[src/rtl/manual_drive_ctrl.sv]
// manual_drive_ctrl
// Registered manual-transmission car controller. It owns the power state,
// the run state (NSTART/START/MOVING), the moving direction and the latched
// reverse gear. It adds hold-to-power-on, idle auto power-off, a
// clutch-guarded reverse gear, blinking turn signals and a saturating
// odometer. Every output is a flop: a decision taken on the inputs of
// cycle N becomes visible after the following rising edge.

module manual_drive_ctrl #(
  parameter int POWER_ON_HOLD = 3,   // cycles power_on must be held (>=1)
  parameter int IDLE_TIMEOUT  = 16,  // idle cycles in NSTART before power-off (>=1)
  parameter int BLINK_DIV     = 4,   // cycles per blink half-period (>=1)
  parameter int MILE_DIV      = 8,   // MOVING+throttle cycles per mile (>=1)
  parameter int MILE_W        = 8    // odometer width
) (
  input  logic              clk,
  input  logic              rst,               // asynchronous, active-low
  input  logic              power_on,
  input  logic              power_off,
  input  logic              clutch,
  input  logic              brake,
  input  logic              throttle,
  input  logic              rgs,
  input  logic              left,
  input  logic              right,
  output logic              power,
  output logic [1:0]        state,
  output logic [3:0]        moving_state,
  output logic              reverse,
  output logic              turn_left_light,
  output logic              turn_right_light,
  output logic [MILE_W-1:0] mileage
);

  // Counter widths are sized to hold the largest terminal count.
  localparam int HOLD_W  = $clog2(POWER_ON_HOLD + 1);
  localparam int IDLE_W  = $clog2(IDLE_TIMEOUT + 1);
  localparam int BLINK_W = $clog2(BLINK_DIV + 1);
  localparam int MILE_CW = $clog2(MILE_DIV + 1);

  typedef enum logic [1:0] {
    ST_NSTART = 2'b00,
    ST_START  = 2'b01,
    ST_MOVING = 2'b10
  } run_state_e;

  typedef enum logic [3:0] {
    MV_NONE    = 4'b0000,
    MV_FORWARD = 4'b0001,
    MV_BACK    = 4'b0010,
    MV_LEFT    = 4'b0100,
    MV_RIGHT   = 4'b1000
  } move_e;

  // Registered state
  logic               r_power;
  run_state_e         r_state;
  move_e              r_moving;
  logic               r_reverse;
  logic               r_left_light;
  logic               r_right_light;
  logic [MILE_W-1:0]  r_mileage;
  logic [HOLD_W-1:0]  r_hold_cnt;
  logic [IDLE_W-1:0]  r_idle_cnt;
  logic [BLINK_W-1:0] r_blink_cnt;
  logic               r_phase;
  logic [MILE_CW-1:0] r_mile_cnt;

  // Next-state values
  logic               w_power_next;
  run_state_e         w_state_next;
  move_e              w_moving_next;
  logic               w_reverse_next;
  logic               w_left_light_next;
  logic               w_right_light_next;
  logic [MILE_W-1:0]  w_mileage_next;
  logic [HOLD_W-1:0]  w_hold_next;
  logic [IDLE_W-1:0]  w_idle_next;
  logic [BLINK_W-1:0] w_blink_next;
  logic               w_phase_next;
  logic [MILE_CW-1:0] w_mile_cnt_next;

  logic w_kill;          // power-off event this cycle, whatever the cause
  logic w_idle_all_low;  // no pedal or lever touched
  logic w_blink_run;     // blink divider advances this cycle

  assign w_idle_all_low = ~(clutch | brake | throttle | rgs | left | right);

  // Direction from the gear and the turn levers; both levers mean straight on.
  function automatic move_e dir_of(input logic rev, input logic l, input logic r);
    if (rev)           return MV_BACK;
    else if (l && !r)  return MV_LEFT;
    else if (r && !l)  return MV_RIGHT;
    else               return MV_FORWARD;
  endfunction

  // Power, run state, direction, reverse gear, hold and idle counters.
  // NOTE: every signal written here gets a default first so no path leaves it
  // unassigned; otherwise synthesis would infer a latch to hold the old value.
  always_comb begin
    w_power_next   = r_power;
    w_state_next   = r_state;
    w_moving_next  = r_moving;
    w_reverse_next = r_reverse;
    w_hold_next    = '0;
    w_idle_next    = '0;
    w_kill         = 1'b0;

    if (!r_power) begin
      // Powered down: run state, direction and gear sit at their reset values.
      w_state_next   = ST_NSTART;
      w_moving_next  = MV_NONE;
      w_reverse_next = 1'b0;
      if (power_on && !power_off) begin
        if (r_hold_cnt == HOLD_W'(POWER_ON_HOLD - 1)) begin
          w_power_next = 1'b1;
        end else begin
          w_hold_next = r_hold_cnt + HOLD_W'(1);
        end
      end
    end else if (power_off) begin
      w_kill = 1'b1;
    end else begin
      unique case (r_state)
        ST_NSTART: begin
          w_moving_next = MV_NONE;
          if (throttle && !clutch) begin
            w_kill = 1'b1;                       // engine stall
          end else if (throttle && clutch && !brake && !rgs) begin
            w_state_next = ST_START;
          end else if (w_idle_all_low) begin
            if (r_idle_cnt == IDLE_W'(IDLE_TIMEOUT - 1)) begin
              w_kill = 1'b1;                     // idle auto power-off
            end else begin
              w_idle_next = r_idle_cnt + IDLE_W'(1);
            end
          end
        end

        ST_START: begin
          w_moving_next = MV_NONE;
          if (brake) begin
            w_state_next = ST_NSTART;
          end else if (!clutch && throttle) begin
            // Levers seen on the entry cycle are honoured immediately.
            w_state_next  = ST_MOVING;
            w_moving_next = dir_of(r_reverse, left, right);
          end
        end

        ST_MOVING: begin
          if (brake) begin
            w_state_next  = ST_NSTART;
            w_moving_next = MV_NONE;
          end else if (!throttle && clutch) begin
            w_state_next  = ST_START;
            w_moving_next = MV_NONE;
          end else if (rgs != r_reverse) begin
            if (!clutch) begin
              w_kill = 1'b1;                     // gear grind
            end else begin
              w_reverse_next = rgs;
              w_moving_next  = dir_of(rgs, left, right);
            end
          end else begin
            w_moving_next = dir_of(r_reverse, left, right);
          end
        end

        default: begin
          w_state_next  = ST_NSTART;
          w_moving_next = MV_NONE;
        end
      endcase
    end

    if (w_kill) begin
      w_power_next   = 1'b0;
      w_state_next   = ST_NSTART;
      w_moving_next  = MV_NONE;
      w_reverse_next = 1'b0;
      w_hold_next    = '0;
      w_idle_next    = '0;
    end
  end

  // Blink divider/phase, turn lights and odometer, driven by the decided next state.
  always_comb begin
    w_blink_next       = '0;
    w_phase_next       = 1'b1;
    w_left_light_next  = 1'b0;
    w_right_light_next = 1'b0;
    w_mile_cnt_next    = r_mile_cnt;
    w_mileage_next     = r_mileage;

    // Phase only runs while a lever is held in MOVING; otherwise it rests at 1
    // so a fresh request lights up on its first cycle.
    w_blink_run = (r_state == ST_MOVING) && (w_state_next == ST_MOVING) &&
                  w_power_next && (left || right);
    if (w_blink_run) begin
      if (r_blink_cnt == BLINK_W'(BLINK_DIV - 1)) begin
        w_phase_next = ~r_phase;
      end else begin
        w_blink_next = r_blink_cnt + BLINK_W'(1);
        w_phase_next = r_phase;
      end
    end

    // Lights follow the state the controller is about to enter.
    if (w_power_next) begin
      unique case (w_state_next)
        ST_NSTART: begin
          w_left_light_next  = 1'b1;
          w_right_light_next = 1'b1;
        end
        ST_START: begin
          w_left_light_next  = left;
          w_right_light_next = right;
        end
        ST_MOVING: begin
          w_left_light_next  = left  & r_phase;
          w_right_light_next = right & r_phase;
        end
        default: begin
          w_left_light_next  = 1'b0;
          w_right_light_next = 1'b0;
        end
      endcase
    end

    // Odometer prescaler; a cycle that powers the car off travels no distance.
    if ((r_state == ST_MOVING) && throttle && !w_kill) begin
      if (r_mile_cnt == MILE_CW'(MILE_DIV - 1)) begin
        w_mile_cnt_next = '0;
        if (r_mileage != {MILE_W{1'b1}}) begin
          w_mileage_next = r_mileage + MILE_W'(1);
        end
      end else begin
        w_mile_cnt_next = r_mile_cnt + MILE_CW'(1);
      end
    end
  end

  // State register with asynchronous active-low reset.
  // NOTE: sequential state uses non-blocking assignments so every flop samples
  // the pre-edge values, independent of statement order.
  always_ff @(posedge clk or negedge rst) begin
    if (!rst) begin
      r_power       <= 1'b0;
      r_state       <= ST_NSTART;
      r_moving      <= MV_NONE;
      r_reverse     <= 1'b0;
      r_left_light  <= 1'b0;
      r_right_light <= 1'b0;
      r_mileage     <= '0;
      r_hold_cnt    <= '0;
      r_idle_cnt    <= '0;
      r_blink_cnt   <= '0;
      r_phase       <= 1'b1;
      r_mile_cnt    <= '0;
    end else begin
      r_power       <= w_power_next;
      r_state       <= w_state_next;
      r_moving      <= w_moving_next;
      r_reverse     <= w_reverse_next;
      r_left_light  <= w_left_light_next;
      r_right_light <= w_right_light_next;
      r_mileage     <= w_mileage_next;
      r_hold_cnt    <= w_hold_next;
      r_idle_cnt    <= w_idle_next;
      r_blink_cnt   <= w_blink_next;
      r_phase       <= w_phase_next;
      r_mile_cnt    <= w_mile_cnt_next;
    end
  end

  assign power            = r_power;
  assign state            = r_state;
  assign moving_state     = r_moving;
  assign reverse          = r_reverse;
  assign turn_left_light  = r_left_light;
  assign turn_right_light = r_right_light;
  assign mileage          = r_mileage;

endmodule
[config.mk]
export PLATFORM = asap7
export DESIGN_NAME = manual_drive_ctrl
export DESIGN_NICKNAME = d
export VERILOG_FILES = /design/src/rtl/manual_drive_ctrl.sv
export SDC_FILE = /design/constraint.sdc
export NUM_CORES = 1
export LEC_CHECK = 0
export ABC_CLOCK_PERIOD_IN_PS = 1130
export BUFFER_PORTS_ARGS = -buffer_cell BUFx2_ASAP7_75t_R
export CAP_MARGIN = 20
export CORE_UTILIZATION = 55
export CORNER = WC
export CTS_CLUSTER_DIAMETER = 40
export DETAILED_ROUTE_END_ITERATION = 8
export PLACE_DENSITY = 0.78
export REMOVE_ABC_BUFFERS = 1
export SETUP_SLACK_MARGIN = 30.0
export SLEW_MARGIN = 20
export SYNTH_ARGS = -nofsm -noshare
export SYNTH_HDL_FRONTEND = slang
export SYNTH_SLANG_ARGS = --single-unit
[constraint.sdc]
# times in ps, capacitances in fF
create_clock -name clk -period 1130 [get_ports clk]
set_clock_uncertainty 10 [all_clocks]
set_input_delay 113 -clock clk [delete_from_list [all_inputs] [get_ports clk]]
set_output_delay 113 -clock clk [all_outputs]
set_load 2 [all_outputs]
==> results.json, run 1 <==
{
  "drv_cap": 0,
  "min_path_type": "primary input to async pin",
  "worstSetupEndpointType": "flop",
  "synth_flop_cell": "DFFASRHQNx1",
  "cp.arrival_ps": 526,
  "r2r_slack_ps": 644,
  "m2_usage": 0.148,
  "cp_max_fo": 6,
  "fin_tns_setup_ps": 0,
  "crit_type": "flop to flop",
  "r2r_end": "mileage[6]$_DFFE_PN0P_",
  "num-fill-cells": 255,
  "first_iter_violations": 28,
  "synthSimpleGateAreaFrac": 0.248,
  "synth_area_sq_um": 25.9,
  "via_count": 1751,
  "design_area_sq_um": 31.0,
  "ys_warn_count": 1,
  "crit_required_ps": 1170,
  "grt_first_pass_wirelength_um": 677,
  "diodes": 0,
  "grt_use_m3": 0.130,
  "gr-usage-all-layers": 0.0673,
  "synth-compound-area-share": 0.113,
  "hpwl_um": 304,
  "worst_r2r_path_depth": 6,
  "rsz0062_at_grt": "no",
  "grt.busiest_layer": "M2",
  "die_h_um": 8.86,
  "synthArstFlopShare": 1.00,
  "clk_latency_ps": 76,
  "grt_pass1_vias": 1600,
  "firstDrtPassIters": 3,
  "port_buffers": 27,
  "clock_path_buffers": 2,
  "synth_comb_area_leader": "simple AND/OR/NAND/NOR gates",
  "hold_viol_final": 0,
  "reg2reg_from": "r_idle_cnt[0]$_DFF_PN0_",
  "synth_cells": 178,
  "final_nets": 250,
  "period_share": 0.430,
  "ant_nets": 0,
  "status": "finished clean",
  "finalWirelength_um": 393,
  "cts.reportedPaths.clkPinSlew_ps": 49,
  "num_rows": 25,
  "ys_ff_latch": 33,
  "drc_errors": 0,
  "cts_resized": 0,
  "cts_tree": "built",
  "max-vdd-ir-drop_uv": 359,
  "ios": 28,
  "fmax_ghz": 2.06,
  "cts_max_level": 2,
  "grt_max_degree": 34,
  "syn_area_per_cell_sq_um": 0.145,
  "postPlaceCellArea_sq_um": 30.3,
  "placeableCoreArea_sq_um": 45.9,
  "leakagePower_uw": 0.327,
  "finalCriticalPeriod_ps": 486,
  "seq_area_frac_synth": 0.484,
  "p_per_area_nw_per_um2": 1190,
  "syn2layout_area_growth_pct": 19.8,
  "synth_xor_area_frac": 0.0812,
  "cts-buffers-inserted": 5,
  "slew-limit-headroom": 0.313,
  "die_w_um": 8.86,
  "die_area_sq_um": 78.4,
  "start_util": 0.563,
  "maxSlewViolCount": 0,
  "clock-sinks": 33,
  "grt_overflow": 0,
  "clock-root-buffer": "BUFx2",
  "avgViaCountPerCell": 6.02,
  "worstMarginPinSlew_ps": 220,
  "fin_util": 0.675,
  "setup_viol": 0,
  "drive_gt1_frac": 0.344,
  "wl_per_cell_um": 1.35,
  "use_m4": 0.0280,
  "place_congestion": 0.503,
  "startpoint_type": "flop",
  "postCtsHoldBufs": 0,
  "cts_setup_buffers": 0,
  "synthDistinctLibCells": 35,
  "synthAdderAreaFrac": 0
}
==> area by class of cell <==
class,instances,area [sq um],share of cell area
flip-flops and latches,33,12.5,0.404
multi-input cells,106,11.4,0.369
repair buffers,27,1.97,0.0635
inverters,34,1.50,0.0484
well taps,50,1.46,0.0470
tie cells,33,1.44,0.0466
clock buffers,7,0.612,0.0198
clock inverters,1,0.0729,0.00235
==> critical path, cell delays in order (launching register included) <==
cell	delay, ps
DFFASRHQNx1	124
OR4x1	78
OR5x1	77
AND4x2	37
OA21x2	49
AND3x1	39
XNOR2x2	45
==> layer usage <==
metal  wire length, um  share of wire
M7                   0              0
M6                   0              0
M5                  16          0.041
M4                  33          0.084
M3                 190           0.48
M2                 153           0.39
==> how the worst max path moves through the flow <==
stage | startpoint | end | slack, ps | depth (start not counted)
after floorplan | right | mileage[3]$_DFFE_PN0P_ | 669 | 6
after global placement | right | mileage[6]$_DFFE_PN0P_ | 618 | 7
after detailed placement | right | mileage[3]$_DFFE_PN0P_ | 616 | 7
after CTS | r_idle_cnt[0]$_DFF_PN0_ | mileage[6]$_DFFE_PN0P_ | 643 | 6
after global routing | r_idle_cnt[0]$_DFF_PN0_ | mileage[6]$_DFFE_PN0P_ | 632 | 6
final | r_idle_cnt[0]$_DFF_PN0_ | mileage[6]$_DFFE_PN0P_ | 644 | 6
==> synthesized netlist by cell type, types with 2 or more instances <==
master       count  share of area
XOR2x2           3          0.019
XNOR2x2          9          0.056
OAI21x1          3          0.014
AOI21x1          3          0.014
OR4x1            6          0.024
BUFx2            2         0.0056
AND2x2          11          0.037
OR5x1            3          0.014
AND3x1          15          0.051
NAND2x1          8          0.027
AND4x1           2         0.0079
OA21x2           8          0.032
DFFASRHQNx1     33           0.48
OA211x2          5          0.023
AND3x2           2         0.0079
OR3x1            4          0.014
AO22x1           2          0.010
INVx1           33          0.056
AO21x1           3          0.010
OR2x2            3          0.010
NOR2x1           6          0.020
==> through the flow <==
| stage | hold WS [ps] | total power, uW | setup WS, ps | instances |
|---|---|---|---|---|
| 4_1_cts | 56.1 | 37.2 | 643 | 291 |
| 2_1_floorplan | 60.2 | 20.4 | 669 | 206 |
| 3_5_place_dp | 80.4 | 22.0 | 616 | 283 |
| 5_1_grt | 53.8 | 38.4 | 632 | 291 |
| 3_3_place_gp | 78.1 | 22.0 | 618 | 283 |
| 6_report | 55.5 | 36.9 | 644 | 291 |
==> cell usage in the layout, fill, tap and decap left out, types with 2 or more instances in the layout <==
master / n
OR2x2: 3
AO22x1: 2
OR4x1: 6
AO21x1: 3
INVx1: 33
AND3x2: 2
OR5x1: 3
AOI21x1: 3
NOR2x1: 6
DFFASRHQNx1: 33
AND4x1: 2
AND2x2: 11
XNOR2x2: 9
TIEHIx1: 33
OR3x1: 4
BUFx2: 33
AND3x1: 15
XOR2x2: 3
OA21x2: 8
NAND2x1: 8
OAI21x1: 3
OA211x2: 5
==> power breakdown <==
group / switching (uW) / internal (uW)
combinational: 2.33 / 1.24
sequential: 0.106 / 17.4
clock: 8.69 / 6.81
==> registers in the layout, summed over array words and instances (netlist names), 2 cells and up <==
register      cells
mileage           8
r_mile_cnt        4
state             2
r_hold_cnt        2
r_blink_cnt       3
moving_state      4
r_idle_cnt        5
==> logic make-up after synthesis <==
kind of cell              count (synthesis)
AOI/OAI and AO/OA                        26
and+or+nand+nor                          67
DFF                                      33
xor gates and xnor gates                 13
other                                     1
buffers and inverters                    38
Note: power is estimated with default switching activity, not from simulation.
==> run 2: changes to the inputs <==
--- a/config.mk
+++ b/config.mk
@@ -5,7 +5,7 @@
 export SDC_FILE = /design/constraint.sdc
 export NUM_CORES = 1
 export LEC_CHECK = 0
-export ABC_CLOCK_PERIOD_IN_PS = 1130
+export ABC_CLOCK_PERIOD_IN_PS = 460
 export BUFFER_PORTS_ARGS = -buffer_cell BUFx2_ASAP7_75t_R
 export CAP_MARGIN = 20
 export CORE_UTILIZATION = 55
==> constraint.sdc (replaced) <==
# times in ps, capacitances in fF
create_clock -name clk -period 460 [get_ports clk]
set_clock_uncertainty 10 [all_clocks]
set_input_delay 46 -clock clk [delete_from_list [all_inputs] [get_ports clk]]
set_output_delay 46 -clock clk [all_outputs]
set_load 2 [all_outputs]
==> run 2 against run 1 <==
Global-route usage grew 0.92 points. Die area stayed put. Core utilization is 5.9 points higher. Power rose to 2.8 times the previous value. Sequential power rose by 150%. First-iteration DRC count increased by 71%. Register-to-register slack got worse by 640 ps. Flip-flop and latch count is the same. Largest cell class unchanged. Largest power group is now the clock network.
==> results.json, run 2 (same netlist as run 1, synthesis figures left out) <==
{
  "die_area_sq_um": 78.4,
  "num-fill-cells": 260,
  "die_h_um": 8.86,
  "grt_pass1_vias": 1799,
  "combPwrFrac": 0.100,
  "drv_cap": 0,
  "cts-buffers-inserted": 5,
  "setup_viol": 0,
  "final_common_cell": "BUFx2",
  "drive_gt1_frac": 0.436,
  "grt_first_pass_wirelength_um": 768,
  "worstSetupEndpointType": "flop",
  "worstMarginPinSlew_ps": 127,
  "clk_latency_ps": 76,
  "wl_m4_um": 36,
  "first_iter_violations": 48,
  "crit_required_ps": 498,
  "place_congestion": 0.507,
  "hpwl_um": 332,
  "finalCriticalPeriod_ps": 451,
  "hold_slack_ps": 7.17,
  "placeableCoreArea_sq_um": 45.9,
  "internal-power_uw": 73.8,
  "cp.arrival_ps": 489,
  "final_cell_mix": "BUFx2 (62), INVx1 (33), DFFASRHQNx1 (33), TIEHIx1 (33), AND3x1 (13)",
  "cts.reportedPaths.clkPinSlew_ps": 49,
  "seqPwrFrac": 0.424,
  "start_util": 0.563,
  "final_nets": 282,
  "largest_register_ffs": 8,
  "swShare": 0.271,
  "fmax_ghz": 2.22,
  "cp_max_fo": 4,
  "finalWirelength_um": 439,
  "p_sw_uw": 27.5,
  "wl_m3_um": 226,
  "r2r_slack_ps": 9,
  "maxSlewViolCount": 0,
  "cts_tree": "built",
  "routed.top_layer": "M5",
  "ant_nets": 0,
  "fin_tns_setup_ps": 0,
  "cts_max_level": 2,
  "firstDrtPassIters": 2,
  "clock-root-buffer": "BUFx2",
  "ios": 28,
  "diodes": 0,
  "crit_type": "flop to flop",
  "grt_overflow": 0,
  "startpoint_type": "flop",
  "finalPower_uw": 102,
  "avgViaCountPerCell": 5.85,
  "p_per_area_nw_per_um2": 3020,
  "rsz0062_at_grt": "yes",
  "num_rows": 25,
  "grt_max_degree": 20,
  "m2_length_um": 157,
  "status": "finished clean",
  "gr-usage-all-layers": 0.0765,
  "clkPwrFrac": 0.476,
  "max-vdd-ir-drop_uv": 846,
  "clock_path_buffers": 2,
  "syn2layout_area_growth_pct": 30.3,
  "clock-sinks": 33,
  "port_buffers": 27,
  "period_share": 0.981,
  "leakagePower_uw": 0.388,
  "wl_per_cell_um": 1.36,
  "via_count": 1890,
  "die_w_um": 8.86,
  "drc_errors": 0,
  "slew-limit-headroom": 0.603,
  "min_path_type": "primary input to flop",
  "hold_viol_final": 0
}
==> run 2: cell types whose count changed in the layout (fill, tap and decap cells not counted), sizes merged <==
cell  change
BUF      +33
INV       -1
==> run 2: metal layers <==
metal / vias up / track usage
M2: 1029 / 0.165
M7: - / 0
M1: 742 / -
M5: 0 / 0.0288
M6: 0 / 0
M3: 95 / 0.152
M4: 24 / 0.0285
==> run 2: power by group through the flow <==
stage                     clock [uW]  sequential [uW]  combinational, uW
after global placement             0             44.6               9.50
after global routing            50.9             43.2               10.9
after floorplan                    0             44.6               5.23
after detailed placement           0             44.6               9.53
final                           48.4             43.2               10.2
after CTS                       48.9             43.2               10.1
==> run 2: worst paths after layout <==
check | cells after the start | start | endpoint
setup / recovery | 7 | r_idle_cnt[0]$_DFF_PN0_ | turn_right_light$_DFF_PN0_
hold / removal | 3 | power_on | r_hold_cnt[1]$_DFF_PN0_
setup reg to reg | 7 | r_idle_cnt[0]$_DFF_PN0_ | turn_right_light$_DFF_PN0_
hold reg to reg | 1 | mileage[7]$_DFFE_PN0P_ | mileage[7]$_DFFE_PN0P_
max in group asynchronous | 5 | rst | mileage[3]$_DFFE_PN0P_
min in group asynchronous | 4 | rst | r_phase$_DFFE_PN1P_
==> run 2: what timing repair did <==
action                     CTS  global route
pin swaps                    6             1
gates resized for setup      2             3
setup buffers                9             3
hold buffers                 4             0
hold endpoints to repair    20             0
setup endpoints to repair   11            22
==> run 2: layout make-up <==
class,count,area [sq um],area share
Clock buffer,8,0.919,0.0273
Inverter,34,1.50,0.0446
Tie cell,33,1.44,0.0428
Sequential cell,33,12.5,0.371
Tap cell,50,1.46,0.0433
Multi-Input combinational cell,106,11.5,0.342
Timing Repair Buffer,59,4.33,0.129
==> run 2: worst max-delay path, stage by stage, from the launching register on <==
cell	delay (ps)
DFFASRHQNx1	103
OR4x1	66
OR5x1	79
BUFx3	33
AND2x4	28
NAND3x1	37
AO21x1	36
OA21x2	30
==> run 2: through the flow <==
stage	utilization	std cells	cell area [sq um]	setup WS, ps
floorplan	-	206	26.9	-1.23
global placement	0.685	299	31.5	14.8
detailed placement	0.685	299	31.5	10.4
CTS	0.728	320	33.4	10.2
global route	0.734	323	33.7	0.858
finish	0.734	323	33.7	8.75
==> run 3: changes to the inputs <==
--- a/config.mk
+++ b/config.mk
@@ -10,9 +10,8 @@
 export CAP_MARGIN = 20
 export CORE_UTILIZATION = 55
 export CORNER = WC
-export CTS_CLUSTER_DIAMETER = 40
 export DETAILED_ROUTE_END_ITERATION = 8
-export PLACE_DENSITY = 0.78
+export PLACE_DENSITY = 0.8
 export REMOVE_ABC_BUFFERS = 1
 export SETUP_SLACK_MARGIN = 30.0
 export SLEW_MARGIN = 20
==> run 3 against run 2 <==
Combinational power about the same. Critical path depth fell by 1. Wire length is the same. Register-to-register slack better by 9 ps. Setup slack better by 9.3 ps. Die area stayed put. Clock power shrank 26%. Critical endpoint is now mileage[6]$_DFFE_PN0P_. Largest cell class unchanged. Largest power group is now registers.
==> results.json, run 3 (same netlist as run 1, synthesis figures left out) <==
{
  "status": "finished clean",
  "hold_viol_final": 0,
  "final_nets": 278,
  "largest_register_ffs": 8,
  "clk_latency_ps": 75,
  "fin_util": 0.720,
  "period_share": 0.961,
  "startpoint_type": "flop",
  "die_area_sq_um": 78.4,
  "worstSetupEndpointType": "flop",
  "reg2reg_from": "r_idle_cnt[1]$_DFF_PN0_",
  "setup_viol": 0,
  "critPathTopFamily": "simple AND/OR/NAND/NOR gates",
  "grt_max_degree": 17,
  "worst_r2r_path_depth": 6,
  "die_w_um": 8.86,
  "place_congestion": 0.509,
  "port_buffers": 27,
  "final_common_cell": "BUFx2",
  "grt_first_pass_wirelength_um": 719,
  "cp_max_fo": 5,
  "maxSlewViolCount": 0,
  "p_per_area_nw_per_um2": 2690,
  "grt_overflow": 0,
  "finalPower_uw": 89.1,
  "cts_tree": "built",
  "max-vdd-ir-drop_uv": 770,
  "clock-root-buffer": "BUFx2",
  "worstSetupPathDepth": 6,
  "drive_gt1_frac": 0.425,
  "slowest_stage": "DFFASRHQNx1",
  "clock-sinks": 33,
  "fin_tns_setup_ps": 0,
  "fmax_ghz": 2.26,
  "critPathBufInv": 0,
  "cts-buffers-inserted": 5,
  "num_rows": 25,
  "combPwrFrac": 0.114,
  "r2r_slack_ps": 18,
  "finalWirelength_um": 439,
  "via_count": 1875,
  "min_path_type": "primary input to async pin",
  "drc_errors": 0,
  "die_h_um": 8.86,
  "avgViaCountPerCell": 5.90,
  "final_cell_mix": "BUFx2 (60), INVx1 (33), DFFASRHQNx1 (33), TIEHIx1 (33), AND3x1 (13)",
  "leakagePower_uw": 0.375,
  "crit_type": "flop to flop",
  "num-fill-cells": 246,
  "wl_per_cell_um": 1.38,
  "syn2layout_area_growth_pct": 27.9,
  "hpwl_um": 344,
  "clock_path_buffers": 2,
  "cp-startpoint": "r_idle_cnt[1]$_DFF_PN0_",
  "gr-usage-all-layers": 0.0732,
  "swShare": 0.293,
  "crit_required_ps": 498,
  "finalCriticalPeriod_ps": 442,
  "ios": 28,
  "start_util": 0.563,
  "r2r_end": "mileage[6]$_DFFE_PN0P_",
  "diodes": 0,
  "grt_pass1_vias": 1656,
  "clkPwrFrac": 0.402,
  "ant_nets": 0,
  "slew-limit-headroom": 0.670,
  "cp.arrival_ps": 480,
  "placeableCoreArea_sq_um": 45.9,
  "cts_max_level": 2,
  "internal-power_uw": 62.7,
  "worstMarginPinSlew_ps": 106,
  "path_cells": "OR4x1 -> OR5x1 -> AND4x2 -> OA21x2 -> AND3x2 -> XNOR2x2",
  "first_iter_violations": 50,
  "seqPwrFrac": 0.485,
  "p_sw_uw": 26.1,
  "firstDrtPassIters": 4,
  "critPathMaxStageDelay_ps": 100,
  "cts.reportedPaths.clkPinSlew_ps": 43,
  "rsz0062_at_grt": "yes",
  "worstSetupEndpoint": "mileage[6]$_DFFE_PN0P_",
  "hold_slack_ps": 7.34,
  "drv_cap": 0
}
run 3: cell types whose count changed in the layout (fill, tap and decap cells not counted), sizes merged:
cell / delta
BUF: -5
run 3: timing repair:
item | 4_1_cts | 5_1_grt
hold endpoints to repair | 17 | 0
pin swaps | 7 | 1
gates resized for setup | 4 | 1
endpoints found under the setup margin | 9 | 19
setup buffers | 5 | 2
hold buffers | 4 | 0
run 3: worst reg2reg max path: cells and delay by family, from the launching register on:
family | cells | stage delay, ps
and+or+nand+nor | 4 | 218
DFF | 1 | 100
AOI/OAI and AO/OA | 1 | 45
xor gates and xnor gates | 1 | 43
run 3: area by class of cell:
type / instances / area (sq um) / share of cell area
Clock buffer: 7 / 0.612 / 0.0185
Inverter: 34 / 1.50 / 0.0454
Multi-Input combinational cell: 106 / 11.5 / 0.349
Sequential cell: 33 / 12.5 / 0.378
Tap cell: 50 / 1.46 / 0.0441
Tie cell: 33 / 1.44 / 0.0436
Timing Repair Buffer: 55 / 4.02 / 0.122
run 3: worst min path at each step:
| stage | start | endpoint | slack [ps] |
|---|---|---|---|
| CTS | rst | r_phase$_DFFE_PN1P_ | 6 |
| finish | rst | r_phase$_DFFE_PN1P_ | 7 |
| global route | power_on | r_hold_cnt[0]$_DFF_PN0_ | 3 |
| floorplan | rst | r_phase$_DFFE_PN1P_ | -7 |
| global placement | rst | moving_state[0]$_DFF_PN0_ | 60 |
| detailed placement | rst | moving_state[0]$_DFF_PN0_ | 60 |
run 3: stage by stage:
step	cells	worst slack [ps]	cell area (sq um)
finish	318	18.1	33.1
global route	318	9.52	33.1
CTS	316	10.2	32.9
detailed placement	300	7.47	31.6
global placement	300	14.8	31.6
floorplan	206	-1.23	26.9
run 3: per-layer routing:
metal	vias up	share of wire	routed length (um)	track usage
M1	732	-	-	-
M2	1016	0.36	160	0.164
M3	100	0.50	218	0.139
M4	27	0.087	38	0.0254
M5	0	0.050	22	0.0321
M6	0	0	0	0
M7	-	0	0	0
run 3: power by group through the flow:
stage / combinational [uW] / clock (uW) / sequential [uW]
2_1_floorplan: 5.23 / 0 / 44.6
3_5_place_dp: 9.57 / 0 / 44.6
3_3_place_gp: 9.52 / 0 / 44.6
4_1_cts: 10.1 / 36.4 / 43.2
5_1_grt: 10.8 / 38.7 / 43.2
6_report: 10.1 / 35.8 / 43.2
